[config.mk]
export PLATFORM = asap7
export DESIGN_NAME = instr_fetch_flat
export DESIGN_NICKNAME = d
export VERILOG_FILES = /design/src/rtl/ifetch_pkg.sv /design/src/rtl/instr_fetch_if.sv /design/src/rtl/instr_mem.sv /design/src/rtl/instr_fetch.sv /design/src/flat_wrapper.sv
export SDC_FILE = /design/constraint.sdc
export NUM_CORES = 1
export LEC_CHECK = 0
export BUFFER_PORTS_ARGS = -buffer_cell BUFx2_ASAP7_75t_R
export CAP_MARGIN = 20
export CORE_UTILIZATION = 40
export CORNER = BC
export CTS_BUF_LIST = BUFx4_ASAP7_75t_R
export DETAILED_ROUTE_END_ITERATION = 8
export GPL_TIMING_DRIVEN = 1
export PLACE_DENSITY = 0.56
export SYNTH_ARGS = -nofsm -noshare
export SYNTH_HDL_FRONTEND = slang
export SYNTH_SLANG_ARGS = --single-unit
[constraint.sdc]
# times in ps, capacitances in fF
create_clock -name clk -period 610 [get_ports clk]
set_clock_uncertainty 20 [all_clocks]
set_input_delay 0 -clock clk [delete_from_list [all_inputs] [get_ports clk]]
set_output_delay 0 -clock clk [all_outputs]
set_load 2 [all_outputs]
[src/rtl/ifetch_pkg.sv]
// Shared types and default widths for the instruction fetch unit.
package ifetch_pkg;

    localparam int          CODE_W  = 12;
    localparam int          ADDR_W  = 4;
    localparam logic [3:0]  HALT_OP = 4'hF;

    typedef enum logic [1:0] {
        IDLE  = 2'd0,
        FETCH = 2'd1,
        VALID = 2'd2,
        HALT  = 2'd3
    } state_e;

    // Opcode lives in the top nibble of the instruction word.
    function automatic logic [3:0] opcode_of(input logic [CODE_W-1:0] word);
        return word[CODE_W-1 -: 4];
    endfunction

endpackage

[src/rtl/instr_fetch_if.sv]
// Fetch-to-decoder handshake bus: instruction/pc out, ready and jump redirect back.
interface instr_fetch_if #(
    parameter int CODE_W = ifetch_pkg::CODE_W,
    parameter int ADDR_W = ifetch_pkg::ADDR_W
);
    logic              code_valid;
    logic              code_ready;
    logic [CODE_W-1:0] code;
    logic [ADDR_W-1:0] pc;
    logic              jmp_en;
    logic [ADDR_W-1:0] jmp_addr;

    // Fetch unit side
    modport master (
        output code_valid, code, pc,
        input  code_ready, jmp_en, jmp_addr
    );

    // Decoder side
    modport slave (
        input  code_valid, code, pc,
        output code_ready, jmp_en, jmp_addr
    );
endinterface

[src/rtl/instr_mem.sv]
// Instruction memory: 2**ADDR_W words, synchronous write, registered read.
// Storage is never reset; only the read register is cleared so code reads 0 after reset.
module instr_mem #(
    parameter int CODE_W = 12,
    parameter int ADDR_W = 4
) (
    input  logic              clk,
    input  logic              rst,
    input  logic              we,
    input  logic [ADDR_W-1:0] waddr,
    input  logic [CODE_W-1:0] wdata,
    input  logic              re,
    input  logic [ADDR_W-1:0] raddr,
    output logic [CODE_W-1:0] rdata
);
    logic [CODE_W-1:0] mem_q [2**ADDR_W];
    logic [CODE_W-1:0] rd_q;
    logic [CODE_W-1:0] rd_d;

    // Program write port (no reset: contents undefined until loaded)
    always_ff @(posedge clk) begin
        if (we) mem_q[waddr] <= wdata;
    end

    // Read data only changes on a read strobe, so it holds while the word is presented
    always_comb begin
        rd_d = rd_q;
        if (re) rd_d = mem_q[raddr];
    end

    // Read data register
    always_ff @(posedge clk or negedge rst) begin
        if (!rst) rd_q <= '0;
        else      rd_q <= rd_d;
    end

    assign rdata = rd_q;
endmodule

[src/rtl/instr_fetch.sv]
// Instruction fetch unit: loads a program in IDLE, then fetches one word every
// two cycles and presents it to the decoder with a valid/ready handshake.
// Optional feature: define IFETCH_JUMP_EN to let jmp_en/jmp_addr redirect the pc
// on a handshake; otherwise those ports are ignored and pc always increments.
module instr_fetch #(
    parameter int         CODE_W  = ifetch_pkg::CODE_W,
    parameter int         ADDR_W  = ifetch_pkg::ADDR_W,
    parameter logic [3:0] HALT_OP = ifetch_pkg::HALT_OP
) (
    input  logic                 clk,
    input  logic                 rst,
    input  logic                 run,
    input  logic                 load_en,
    input  logic [ADDR_W-1:0]    load_addr,
    input  logic [CODE_W-1:0]    load_data,
    instr_fetch_if.master        dec,
    output logic                 halted,
    output logic [7:0]           instr_cnt
);
    import ifetch_pkg::*;

    state_e            state_q, state_d;
    logic [ADDR_W-1:0] pc_q, pc_d;
    logic [7:0]        cnt_q, cnt_d;
    logic [CODE_W-1:0] rdata;
    logic [ADDR_W-1:0] pc_next;
    logic              hs;
    logic              is_halt;

    instr_mem #(
        .CODE_W (CODE_W),
        .ADDR_W (ADDR_W)
    ) u_mem (
        .clk   (clk),
        .rst   (rst),
        .we    (load_en && (state_q == IDLE)),
        .waddr (load_addr),
        .wdata (load_data),
        .re    (state_q == FETCH),
        .raddr (pc_q),
        .rdata (rdata)
    );

    assign hs      = (state_q == VALID) && dec.code_ready;
    assign is_halt = (rdata[CODE_W-1 -: 4] == HALT_OP);

`ifdef IFETCH_JUMP_EN
    assign pc_next = dec.jmp_en ? dec.jmp_addr : pc_q + ADDR_W'(1);
`else
    assign pc_next = pc_q + ADDR_W'(1);
    logic unused_jmp;
    assign unused_jmp = ^{dec.jmp_en, dec.jmp_addr};
`endif

    // Next-state, pc and counter update
    always_comb begin
        state_d = state_q;
        pc_d    = pc_q;
        cnt_d   = cnt_q;
        case (state_q)
            IDLE: begin
                if (run) state_d = FETCH;
            end
            FETCH: begin
                state_d = VALID;
            end
            VALID: begin
                if (hs) begin
                    cnt_d = (cnt_q == 8'hFF) ? cnt_q : cnt_q + 8'd1;
                    if (is_halt) begin
                        state_d = HALT;
                    end else begin
                        pc_d    = pc_next;
                        state_d = run ? FETCH : IDLE;
                    end
                end
            end
            HALT: begin
                if (!run) begin
                    state_d = IDLE;
                    pc_d    = '0;
                end
            end
            default: state_d = IDLE;
        endcase
    end

    // State, pc and counter registers
    always_ff @(posedge clk or negedge rst) begin
        if (!rst) begin
            state_q <= IDLE;
            pc_q    <= '0;
            cnt_q   <= '0;
        end else begin
            state_q <= state_d;
            pc_q    <= pc_d;
            cnt_q   <= cnt_d;
        end
    end

    assign dec.code_valid = (state_q == VALID);
    assign dec.code       = rdata;
    assign dec.pc         = pc_q;
    assign halted         = (state_q == HALT);
    assign instr_cnt      = cnt_q;
endmodule

[src/flat_wrapper.sv]
// flat-port wrapper written by rule: the top's interface ports become plain ports
module instr_fetch_flat import ifetch_pkg::*;
#(
    parameter int         CODE_W  = ifetch_pkg::CODE_W,
    parameter int         ADDR_W  = ifetch_pkg::ADDR_W,
    parameter logic [3:0] HALT_OP = ifetch_pkg::HALT_OP
)
  (clk, rst, run, load_en, load_addr, load_data, halted, instr_cnt, dec_code_valid, dec_code, dec_pc, dec_code_ready, dec_jmp_en, dec_jmp_addr);
  instr_fetch_if #(.CODE_W(CODE_W), .ADDR_W(ADDR_W)) dec_i ();
  input  logic clk;
  input  logic rst;
  input  logic run;
  input  logic load_en;
  input  logic [ADDR_W-1:0] load_addr;
  input  logic [CODE_W-1:0] load_data;
  output logic halted;
  output logic [7:0] instr_cnt;
  output wire logic [$bits(dec_i.code_valid)-1:0] dec_code_valid;
  output wire logic [$bits(dec_i.code)-1:0] dec_code;
  output wire logic [$bits(dec_i.pc)-1:0] dec_pc;
  input wire logic [$bits(dec_i.code_ready)-1:0] dec_code_ready;
  input wire logic [$bits(dec_i.jmp_en)-1:0] dec_jmp_en;
  input wire logic [$bits(dec_i.jmp_addr)-1:0] dec_jmp_addr;
  assign dec_code_valid = dec_i.code_valid;
  assign dec_code = dec_i.code;
  assign dec_pc = dec_i.pc;
  assign dec_i.code_ready = dec_code_ready;
  assign dec_i.jmp_en = dec_jmp_en;
  assign dec_i.jmp_addr = dec_jmp_addr;
  instr_fetch #(.CODE_W(CODE_W), .ADDR_W(ADDR_W), .HALT_OP(HALT_OP)) u_core (.clk(clk), .rst(rst), .run(run), .load_en(load_en), .load_addr(load_addr), .load_data(load_data), .dec(dec_i), .halted(halted), .instr_cnt(instr_cnt));
endmodule
# Yosys cells after proc, flatten, opt, wreduce, memory -nomap -nowiden
# Memory sizes are Yosys's and may differ from the RTL's. A register that Yosys moved wholly into a read port is not among the register bits.
# Index checks and enable logic that the tools add are counted.
# classes
add_sub_neg	2
n_eq_ne	9
muxes	12
n_bitwise	1
reduce_logical	8
# op_table
operator	n
$mux 4	3
$add 8x1->8 const B	1
$eq 8x8->1 const B	1
$mux 2	4
$pmux 2 s4	1
$pmux 4 s2	1
$ne 2x2->1 const B	3
$reduce_and 3->1	2
$add 4x1->4 const B	1
$eq 2x2->1 const B	2
$eq 4x4->1 const B	1
$reduce_and 4->1	1
$mux 1	3
$eq 2x1->1 const B	1
$logic_and 1x1->1	2
$logic_not 2->1	1
$ne 2x1->1 const B	1
$reduce_bool 2->1	1
$logic_not 1->1	1
$not 1->1	1
# totals
reg_bits	14
ram_bits	192
input_bits	26
out_inout_bits	26
word_cells	36
n_memories	1
# mem_list
memory	depth	word_bits	rd	rd_ports_with_merged_regs	wr	line_no	text
u_core.u_mem.mem_q	16	12	1	1	1	instr_mem.sv:16	logic [CODE_W-1:0] mem_q [2**ADDR_W];

# Logic depth before layout (Yosys ltp)
# Gate-level depths: netlist (run 1).
# logic_depth
depth_word	4
depth_mapped	7

# Hierarchy
# A second synthesis (run 1) with hierarchy kept.
# hier_totals
hier_cells	1112
hier_area_um2	146.106
# modules_own_cells
mod	n_inst	cells_per_inst	area_each_um2
instr_mem	1	1028	134.413
instr_fetch	1	84	11.693

# Worst setup path before layout (run 1)
# OpenSTA, ideal clock, no wires.
# synth_timing
kind	register to register
startpoint	reg u_core.state_q[0]
endpoint	mem u_core.u_mem.mem_q[1][10]
setup_ps	15.1
arrival_ps	183.8
required_time_ps	574.9
slack_ps	391.2
stages_incl_launch_ff	8
period_less_slack_ps	218.8
path_cell_list	DFFASRHQNx1 > INVx3 > OR5x1 > OR3x1 > BUFx6f > BUFx12f > NAND2x1 > OA21x2
# synth_between
elab_chain_cells	4
# synth_lines
item	line_no	text
start, declared	instr_fetch.sv:22	state_e state_q, state_d;
start signal, assigned	instr_fetch.sv:95	state_q <= state_d;
$logic_not 2->1	instr_fetch.sv:36	.we (load_en && (state_q == IDLE)),
$logic_and 1x1->1	instr_fetch.sv:36	
$mux 1	instr_mem.sv:22	if (we) mem_q[waddr] <= wdata;
$mux 1 (implied by the code)	instr_mem.sv:22	
end, declared	instr_mem.sv:16	
# No other way between the ends.

==> qor.yml, run 1 <==
outcome:
  status: "finished clean"
yosys:
  yosysTopAreaCellShare_pct: 37.70
  yosysMostFrequentCell: "DFFHQNx1"
  yosys_register_bits: 218
  synthCells: 1084
  synthFlopType: "DFFHQNx1"
  ys_async_sr_fraction_pct: 11.93
  synth_warnings: 1
  syn-cell-area_um2: 148.5
  post-synth-top-area-cell: "DFFHQNx1"
  syn_area_per_cell_um2: 0.1370
  synth-seq-area-share_pct: 44.34
  yosys-top-cells-area: "DFFHQNx1 (38%), NAND2x1 (8.4%), OA21x2 (7.8%), DFFASRHQNx1 (6.6%), AOI21x1 (6.5%)"
  synth.distinct_cells: 31
  synth_common_cells: "DFFHQNx1 (192), NAND2x1 (143), OA21x2 (113)"
worst_setup_path:
  endpoint: "u_core.u_mem.rdata[8]"
  startpoint_type: "flip-flop"
  worstSetupPathType: "flip-flop to flip-flop"
  crit_buf_inv: 3
  slowest_delay_ps: 78
  path_cells: "BUFx3 > INVx3 > BUFx6f > AOI21x1 > OA222x2 > AND4x1 > OR3x1"
  ff2ff_path_depth: 7
  reg2reg_from: "u_core.dec.pc[0]"
  critPathArrivalTime_ps: 390
  critPathRequiredTime_ps: 643
  worstSetupStartpoint: "u_core.dec.pc[0]"
  ff2ff_setup_slack_ps: 254
  worst_r2r_endpoint: "u_core.u_mem.rdata[8]"
  critPathTopFamily: "buffers and inverters"
  slowest_stage: "INVx3"
  cp.depth: 7
  path_max_fanout: 50
  end_kind: "flip-flop"
route:
  wirelength_um: 3155
  avgRoutedWirePerCell_um: 2.267
  num_vias: 9952
  vias_per_cell: 7.149
  drc_errors: 0
  first_pass_iters: 4
  final_antenna_net_count: 0
  drt_iter0_drc: 180
clock_network:
  clockBufferDepth: 3
  cts_buffers: 40
  cts_tree: "done"
  cts_resized: 0
  clkLatencyLatePin_ps: 69
  h-tree-depth: 2
  clockRootBuffer: "BUFx4"
  clock_sinks: 218
  clkTransAtPathRegs_ps: 13
sta:
  period_share_pct: 58.43
  holdWs_ps: 4.020
  rsz0062_at_grt: "false"
  fin_tns_setup_ps: 0
  tightest_slew_ps: 186.3
  setup_viol: 0
  max_freq_mhz: 2806
  relSlewSlack_pct: 41.77
  finalMaxSlewViolations: 0
  layout_min_cycle_time_ps: 356.4
  final_hold_viol_count: 0
global_routing:
  first_global_vias: 8920
  grt_max_degree: 55
  track_usage_pct: 8.434
  grt_pass1_wl_um: 4903
  grt.overflow.total: 0
finish:
  area_growth_pct: 10.49
  antenna_cells: 0
  nFillCells: 1825
  fin_util_pct: 44.52
  fin_nets: 1248
  drive_above_1_share_pct: 38.72
die:
  rows: 71
  die_w_um: 21.27
  dieArea_um2: 452.3
  die_y_um: 21.27
  coreArea_um2: 368.5
  ios: 52
  initial_utilization_pct: 40.30
min_path:
  hold_path.class: "input port to flip-flop"
power_and_ir_drop:
  peakVddDrop_mv: 3.093
  power.total_mw: 2.768
  powerDensity_nw_per_um2: 16870
  leakage_nw: 98.47
place:
  dpl.hpwl_um: 1808
  io_buffers: 46
  place_congestion: 0.5429
run:
  cap_violations: 0
## stage by stage
stage          cell area, um^2  std cells  setup WS (ps)
4_1_cts                  164.1       1392          259.9
6_report                 164.1       1392          253.6
3_5_place_dp             149.0       1210          265.1
2_1_floorplan            149.6       1109          391.2
5_1_grt                  164.1       1392          236.3
3_3_place_gp             149.0       1210          265.7
## report_power, final
part / switching, mW / leakage [nW] / internal (mW)
logic: 0.479 / 63.1 / 0.607
registers: 0.223 / 30.3 / 1.01
clock network: 0.200 / 5.07 / 0.250
total: 0.902 / 98.5 / 1.87
## sequential cells by signal, indices dropped and copies added, names as in the netlist
signal / count
u_core.dec.pc: 4
u_core.instr_cnt: 8
u_core.state_q: 2
u_core.u_mem.mem_q: 192
u_core.u_mem.rdata: 12
## metal layers
metal	GRT usage (%)	vias up	wire (um)
M1	-	3913	-
M2	21.69	5562	1456
M3	15.98	402	1416
M7	0	-	0
M4	1.762	75	205
M6	0	0	0
M5	1.800	0	76
## cells by family after synthesis
logic type      Yosys count  share of synthesized area (%)
flops                   218                          44.34
simple gates            395                          23.85
xor+xnor                  3                         0.3338
compound gates          342                          24.62
other cells               1                        0.02946
buf+inv                 125                          6.824
## repair_timing
item,in CTS,in global routing
hold endpoints to repair,232,0
setup buffers,0,0
setup endpoints to repair,0,0
hold buffers,112,0
## cell type report
type	instances	area [um^2]	area share, %
Timing Repair Buffer	162	11.98	7.305
Multi-Input combinational cell	740	72.48	44.17
Clock buffer	64	6.532	3.981
Tap cell	142	4.141	2.524
Sequential cell	218	65.84	40.13
Tie cell	26	1.137	0.6931
Clock inverter	6	0.3499	0.2133
Inverter	34	1.604	0.9775
## tightest hold or removal path, cell delays in order
cell	delay [ps]
BUFx2	10
BUFx2	12
BUFx2	12
BUFx2	12
BUFx2	12
BUFx2	23
AO21x1	21
## worst min-delay path by stage
stage	start	cells after the start	to	slack, ps
2_1_floorplan	rst	0	u_core.dec.pc[0]	-37
3_3_place_gp	rst	1	u_core.u_mem.rdata[2]	-1
3_5_place_dp	rst	1	u_core.u_mem.rdata[2]	-2
4_1_cts	load_data[8]	7	u_core.u_mem.mem_q[14][8]	1
5_1_grt	load_data[2]	7	u_core.u_mem.mem_q[15][2]	3
6_report	load_data[5]	7	u_core.u_mem.mem_q[14][5]	4
## placed cells by master, fill, tap and decap left out, drive strengths merged, types with 4 or more instances in the layout
| cell type | netlist | layout |
|---|---|---|
| AO21 | 106 | 106 |
| OA211 | 13 | 13 |
| AND4 | 13 | 13 |
| OR3 | 22 | 22 |
| TIEHI | 1 | 26 |
| DFFASRHQN | 26 | 26 |
| OA21 | 113 | 113 |
| INV | 34 | 40 |
| AND3 | 9 | 9 |
| AND2 | 91 | 91 |
| DFFHQN | 192 | 192 |
| NOR2 | 103 | 103 |
| AND5 | 4 | 4 |
| OA222 | 24 | 24 |
| NAND2 | 143 | 143 |
| BUF | 91 | 226 |
| AOI21 | 83 | 83 |
Note: power is estimated with default switching activity, not from simulation.
==> run 2, diff against run 1 <==
==> constraint.sdc (replaced) <==
# times in ps, capacitances in fF
create_clock -name clk -period 332 [get_ports clk]
set_clock_uncertainty 20 [all_clocks]
set_input_delay 0 -clock clk [delete_from_list [all_inputs] [get_ports clk]]
set_output_delay 0 -clock clk [all_outputs]
set_load 2 [all_outputs]
==> run 2 against run 1 <==
Flip-flop and latch count did not move. Critical endpoint is now u_core.u_mem.mem_q[11][6]. First-iteration DRC count rose by 1.7%. Non-clock buffer count is 31 higher. Register-to-register slack lost 190 ps. Via count is 0.66% higher.
==> qor.yml, run 2 (same netlist as run 1, synthesis figures left out) <==
sta:
  rsz0062_at_grt: "false"
  final_hold_viol_count: 0
  period_share_pct: 80.43
  layout_min_cycle_time_ps: 267.0
  fin_ws_ps: 64.97
  relSlewSlack_pct: 57.92
  fin_tns_setup_ps: 0
  finalMaxSlewViolations: 0
  tightest_slew_ps: 134.7
  setup_viol: 0
  max_freq_mhz: 3745
power_and_ir_drop:
  sequentialPowerShare_pct: 44.7
  switching_share_pct: 32.88
  leakage_nw: 102.1
  cell_internal_pwr_mw: 3.390
  switching_power_mw: 1.661
  clockPowerShare_pct: 15.1
  peakVddDrop_mv: 7.466
  powerDensity_nw_per_um2: 30360
  comb_power_share_pct: 40.3
worst_setup_path:
  path_max_fanout: 16
  end_kind: "flip-flop"
  startpoint_type: "flip-flop"
  critPathArrivalTime_ps: 310
  critPathRequiredTime_ps: 375
  worstSetupPathType: "flip-flop to flip-flop"
place:
  io_buffers: 46
  dpl.hpwl_um: 1853
  place_ws_ps: 80.04
  place_congestion: 0.5414
  place_area_um2: 151.6
route:
  final_antenna_net_count: 0
  m2_length_um: 1403
  drc_errors: 0
  wirelength_um: 3193
  m4WireLength_um: 211
  vias_per_cell: 7.075
  num_vias: 10020
  drt_iter0_drc: 183
  first_pass_iters: 4
  routed-wl-m3_um: 1512
  avgRoutedWirePerCell_um: 2.255
clock_network:
  clockRootBuffer: "BUFx4"
  h-tree-depth: 2
  clkLatencyLatePin_ps: 71
  cts_buffers: 39
  clock_sinks: 218
  clkTransAtPathRegs_ps: 15
  cts_tree: "done"
  cts_resized: 0
  cts_setup_buffers: 0
  postCtsHoldBufs: 120
  clockBufferDepth: 3
finish:
  drive_above_1_share_pct: 39.87
  multi_input_area_um2: 72.48
  postLayoutCellArea_um2: 166.4
  regMostFlops: "u_core.u_mem.mem_q"
  register_area_um2: 65.84
  final_cell_mix: "DFFHQNx1 (192), BUFx2 (166), NAND2x1 (143)"
  largest_register_ffs: 192
  fin_nets: 1278
  nFillCells: 1875
  antenna_cells: 0
  area_growth_pct: 12.05
  final_common_cell: "DFFHQNx1"
die:
  coreArea_um2: 368.5
  rows: 71
  ios: 52
  dieArea_um2: 452.3
  die_y_um: 21.27
  initial_utilization_pct: 40.30
  die_w_um: 21.27
run:
  cap_violations: 0
global_routing:
  grt.overflow.total: 0
  first_global_vias: 9063
  grt_pass1_wl_um: 4946
  track_usage_pct: 8.529
  grt_max_degree: 93
min_path:
  hold_path.class: "input port to asynchronous set/reset pin"
outcome:
  status: "finished clean"
[run 2: critical path, stage by stage (launching register included)]
cell and delay [ps]:
DFFASRHQNx1 48, BUFx3 26, AND5x1 44, AND3x1 47, BUFx6f 28, NOR2x1 9, AO21x1 16, BUFx2 13
[run 2: layout make-up]
type / instances / share of cell area [%]
Multi-Input combinational cell: 740 / 43.56
Sequential cell: 218 / 39.57
Timing Repair Buffer: 193 / 9.078
Clock buffer: 55 / 3.374
Tap cell: 142 / 2.489
Inverter: 34 / 0.9639
Tie cell: 26 / 0.6835
Clock inverter: 8 / 0.2804
[run 2: metal layers]
metal	share of wire, %	GRT usage, %	vias up
M1	-	-	3968
M2	44	20.76	5627
M6	0	0	0
M3	47	17.00	353
M7	0	0	-
M5	2.0	1.666	0
M4	6.6	2.087	70
[run 2: path summary, 6_finish.rpt]
path | startpoint | end | slack [ps] | depth (start not counted)
worst min-delay path | rst | u_core.u_mem.rdata[0] | 0.4 | 8
min in group clk | load_addr[1] | u_core.u_mem.mem_q[1][10] | 2 | 7
max in group asynchronous | rst | u_core.instr_cnt[4] | 263 | 8
worst min register to register | u_core.u_mem.mem_q[10][8] | u_core.u_mem.mem_q[10][8] | 24 | 2
worst max-delay path | u_core.state_q[0] | u_core.u_mem.mem_q[11][6] | 65 | 7
worst max register to register | u_core.state_q[0] | u_core.u_mem.mem_q[11][6] | 65 | 7
[run 2: stage by stage]
stage	cells	hold WS (ps)	util [%]	power, mW
after global routing	1416	0.003969	45.15	5.231
final	1416	0.4292	45.15	5.051
after floorplan	1109	-36.90	-	4.035
after CTS	1416	0.008021	45.15	5.067
after global placement	1233	-2.670	41.13	4.244
after detailed placement	1233	-2.782	41.13	4.248
[run 2: power groups by stage]
stage          clock [mW]  combinational, mW  sequential, mW
2_1_floorplan           0               1.79            2.24
3_3_place_gp            0               1.96            2.29
3_5_place_dp            0               1.96            2.29
4_1_cts             0.776               2.04            2.26
5_1_grt             0.812               2.13            2.28
6_report            0.762               2.03            2.26
==> run 3, diff against run 2 <==
==> constraint.sdc (replaced) <==
# times in ps, capacitances in fF
create_clock -name clk -period 250 [get_ports clk]
set_clock_uncertainty 20 [all_clocks]
set_input_delay 0 -clock clk [delete_from_list [all_inputs] [get_ports clk]]
set_output_delay 0 -clock clk [all_outputs]
set_load 2 [all_outputs]
==> run 3 against run 2 <==
Cell area increased by 1.7%. Wire length up 3.2%. Core utilization increased by 0.76 points. Maximum frequency grew 10%. Hold slack improved by 3.3 ps. Clock power increased by 35%. Critical path depth is the same. Non-clock buffer count grew 12. Sequential share of layout area down 0.65 points. Global-route usage rose by 0.26 points. Clock-buffer cell count grew 1.
==> qor.yml, run 3 (same netlist as run 1, synthesis figures left out) <==
die:
  ios: 52
  coreArea_um2: 368.5
  initial_utilization_pct: 40.30
  die_y_um: 21.27
  rows: 71
  dieArea_um2: 452.3
  die_w_um: 21.27
clock_network:
  clock_sinks: 218
  cts_buffers: 39
  cts_tree: "done"
  clkLatencyLatePin_ps: 70
  clockBufferDepth: 3
  h-tree-depth: 2
  clockRootBuffer: "BUFx4"
  clkTransAtPathRegs_ps: 13
sta:
  max_freq_mhz: 4119
  final_hold_viol_count: 0
  rsz0062_at_grt: "false"
  tightest_slew_ps: 99.39
  finalMaxSlewViolations: 0
  setup_viol: 0
  layout_min_cycle_time_ps: 242.8
  period_share_pct: 97.11
  fin_tns_setup_ps: 0
  relSlewSlack_pct: 68.94
route:
  m2_length_um: 1450
  routed-wl-m3_um: 1558
  highest-signal-layer: "M5"
  final_antenna_net_count: 0
  drt_iter0_drc: 173
  num_vias: 10220
  drc_errors: 0
  wirelength_um: 3296
  vias_per_cell: 7.144
  first_pass_iters: 3
  m4WireLength_um: 210
  avgRoutedWirePerCell_um: 2.303
run:
  cap_violations: 0
finish:
  antenna_cells: 0
  drive_above_1_share_pct: 40.57
  area_growth_pct: 13.93
  regMostFlops: "u_core.u_mem.mem_q"
  fin_nets: 1290
  final_common_cell: "DFFHQNx1"
  largest_register_ffs: 192
  fin_util_pct: 45.91
  final_cell_mix: "DFFHQNx1 (192), BUFx2 (161), NAND2x1 (143)"
place:
  io_buffers: 46
  dpl.hpwl_um: 1921
  place_congestion: 0.5588
worst_setup_path:
  critPathRequiredTime_ps: 284
  crit_buf_inv: 2
  startpoint_type: "flip-flop"
  end_kind: "flip-flop"
  path_common_cell: "BUFx6f"
  path_cells: "BUFx6f > BUFx6f > AND2x2 > AOI21x1 > OA222x2 > AND4x1 > OR3x1"
  critPathArrivalTime_ps: 277
  worstSetupPathType: "flip-flop to flip-flop"
  critPathTopFamily: "simple AND/OR/NAND/NOR gates"
  path_max_fanout: 39
  slowest_stage: "DFFASRHQNx1"
  slowest_delay_ps: 42
min_path:
  hold_path.class: "input port to flip-flop"
power_and_ir_drop:
  clockPowerShare_pct: 15.2
  leakage_nw: 106.2
  switching_power_mw: 2.230
  peakVddDrop_mv: 7.355
  switching_share_pct: 32.79
  power.total_mw: 6.801
  sequentialPowerShare_pct: 43.8
  cell_internal_pwr_mw: 4.571
  comb_power_share_pct: 41.1
  powerDensity_nw_per_um2: 40200
global_routing:
  grt_max_degree: 40
  grt_pass1_wl_um: 5056
  first_global_vias: 9298
  track_usage_pct: 8.791
  grt.overflow.total: 0
outcome:
  status: "finished clean"
## run 3: worst min-delay path, stage by stage
cell,delay [ps]
BUFx2,11
BUFx2,12
BUFx2,12
BUFx2,12
BUFx2,12
BUFx2,23
AO21x1,21
## run 3: power groups by stage
stage | sequential [mW] | combinational (mW) | clock, mW
2_1_floorplan | 2.98 | 2.38 | 0
3_3_place_gp | 3.03 | 2.68 | 0
3_5_place_dp | 3.02 | 2.70 | 0
4_1_cts | 2.98 | 2.78 | 1.05
5_1_grt | 3.01 | 2.93 | 1.09
6_report | 2.98 | 2.79 | 1.03
## run 3: layer usage
metal | GRT usage, % | vias up
M7 | 0 | -
M6 | 0 | 0
M5 | 1.880 | 0
M4 | 1.737 | 79
M3 | 17.32 | 393
M2 | 21.86 | 5757
M1 | - | 3994
## run 3: cell type report
cell class | count | area, um^2
clock buffer | 56 | 5.715
timing repair buffer | 205 | 17.69
clock inverter | 10 | 0.5832
sequential | 218 | 65.84
fill | 1884 | 199.3
inverter | 34 | 1.604
multi-input combinational | 740 | 72.48
tie | 26 | 1.137
tap | 142 | 4.141
## run 3: metrics by stage
stage | cells | cell area [um^2] | hold WS [ps] | setup WS, ps
final | 1431 | 169.2 | 3.702 | 7.236
after global routing | 1431 | 169.2 | 1.136 | 2.322
after CTS | 1429 | 168.9 | 0.3852 | 1.306
after detailed placement | 1248 | 154.2 | -0.9440 | 15.81
after global placement | 1248 | 154.2 | -1.491 | 15.30
after floorplan | 1109 | 149.6 | -36.90 | 31.17
## run 3: worst paths after layout
path                                           from                         to  slack (ps)  depth (start not counted)
hold / removal                         load_data[9]  u_core.u_mem.mem_q[15][9]           4                          7
setup / recovery                   u_core.dec.pc[0]     u_core.u_mem.rdata[11]           7                          7
max in group asynchronous                       rst        u_core.instr_cnt[7]         179                          8
min in group asynchronous                       rst      u_core.u_mem.rdata[2]           6                          8
setup reg to reg                   u_core.dec.pc[0]     u_core.u_mem.rdata[11]           7                          7
hold reg to reg            u_core.u_mem.mem_q[6][9]   u_core.u_mem.mem_q[6][9]          24                          2
## run 3: what timing repair did
action                                 4_1_cts  5_1_grt
setup buffers                                0        2
gates resized for setup                      0        2
endpoints found under the hold margin      232        0
setup endpoints to repair                    0       37
hold buffers                               115        0
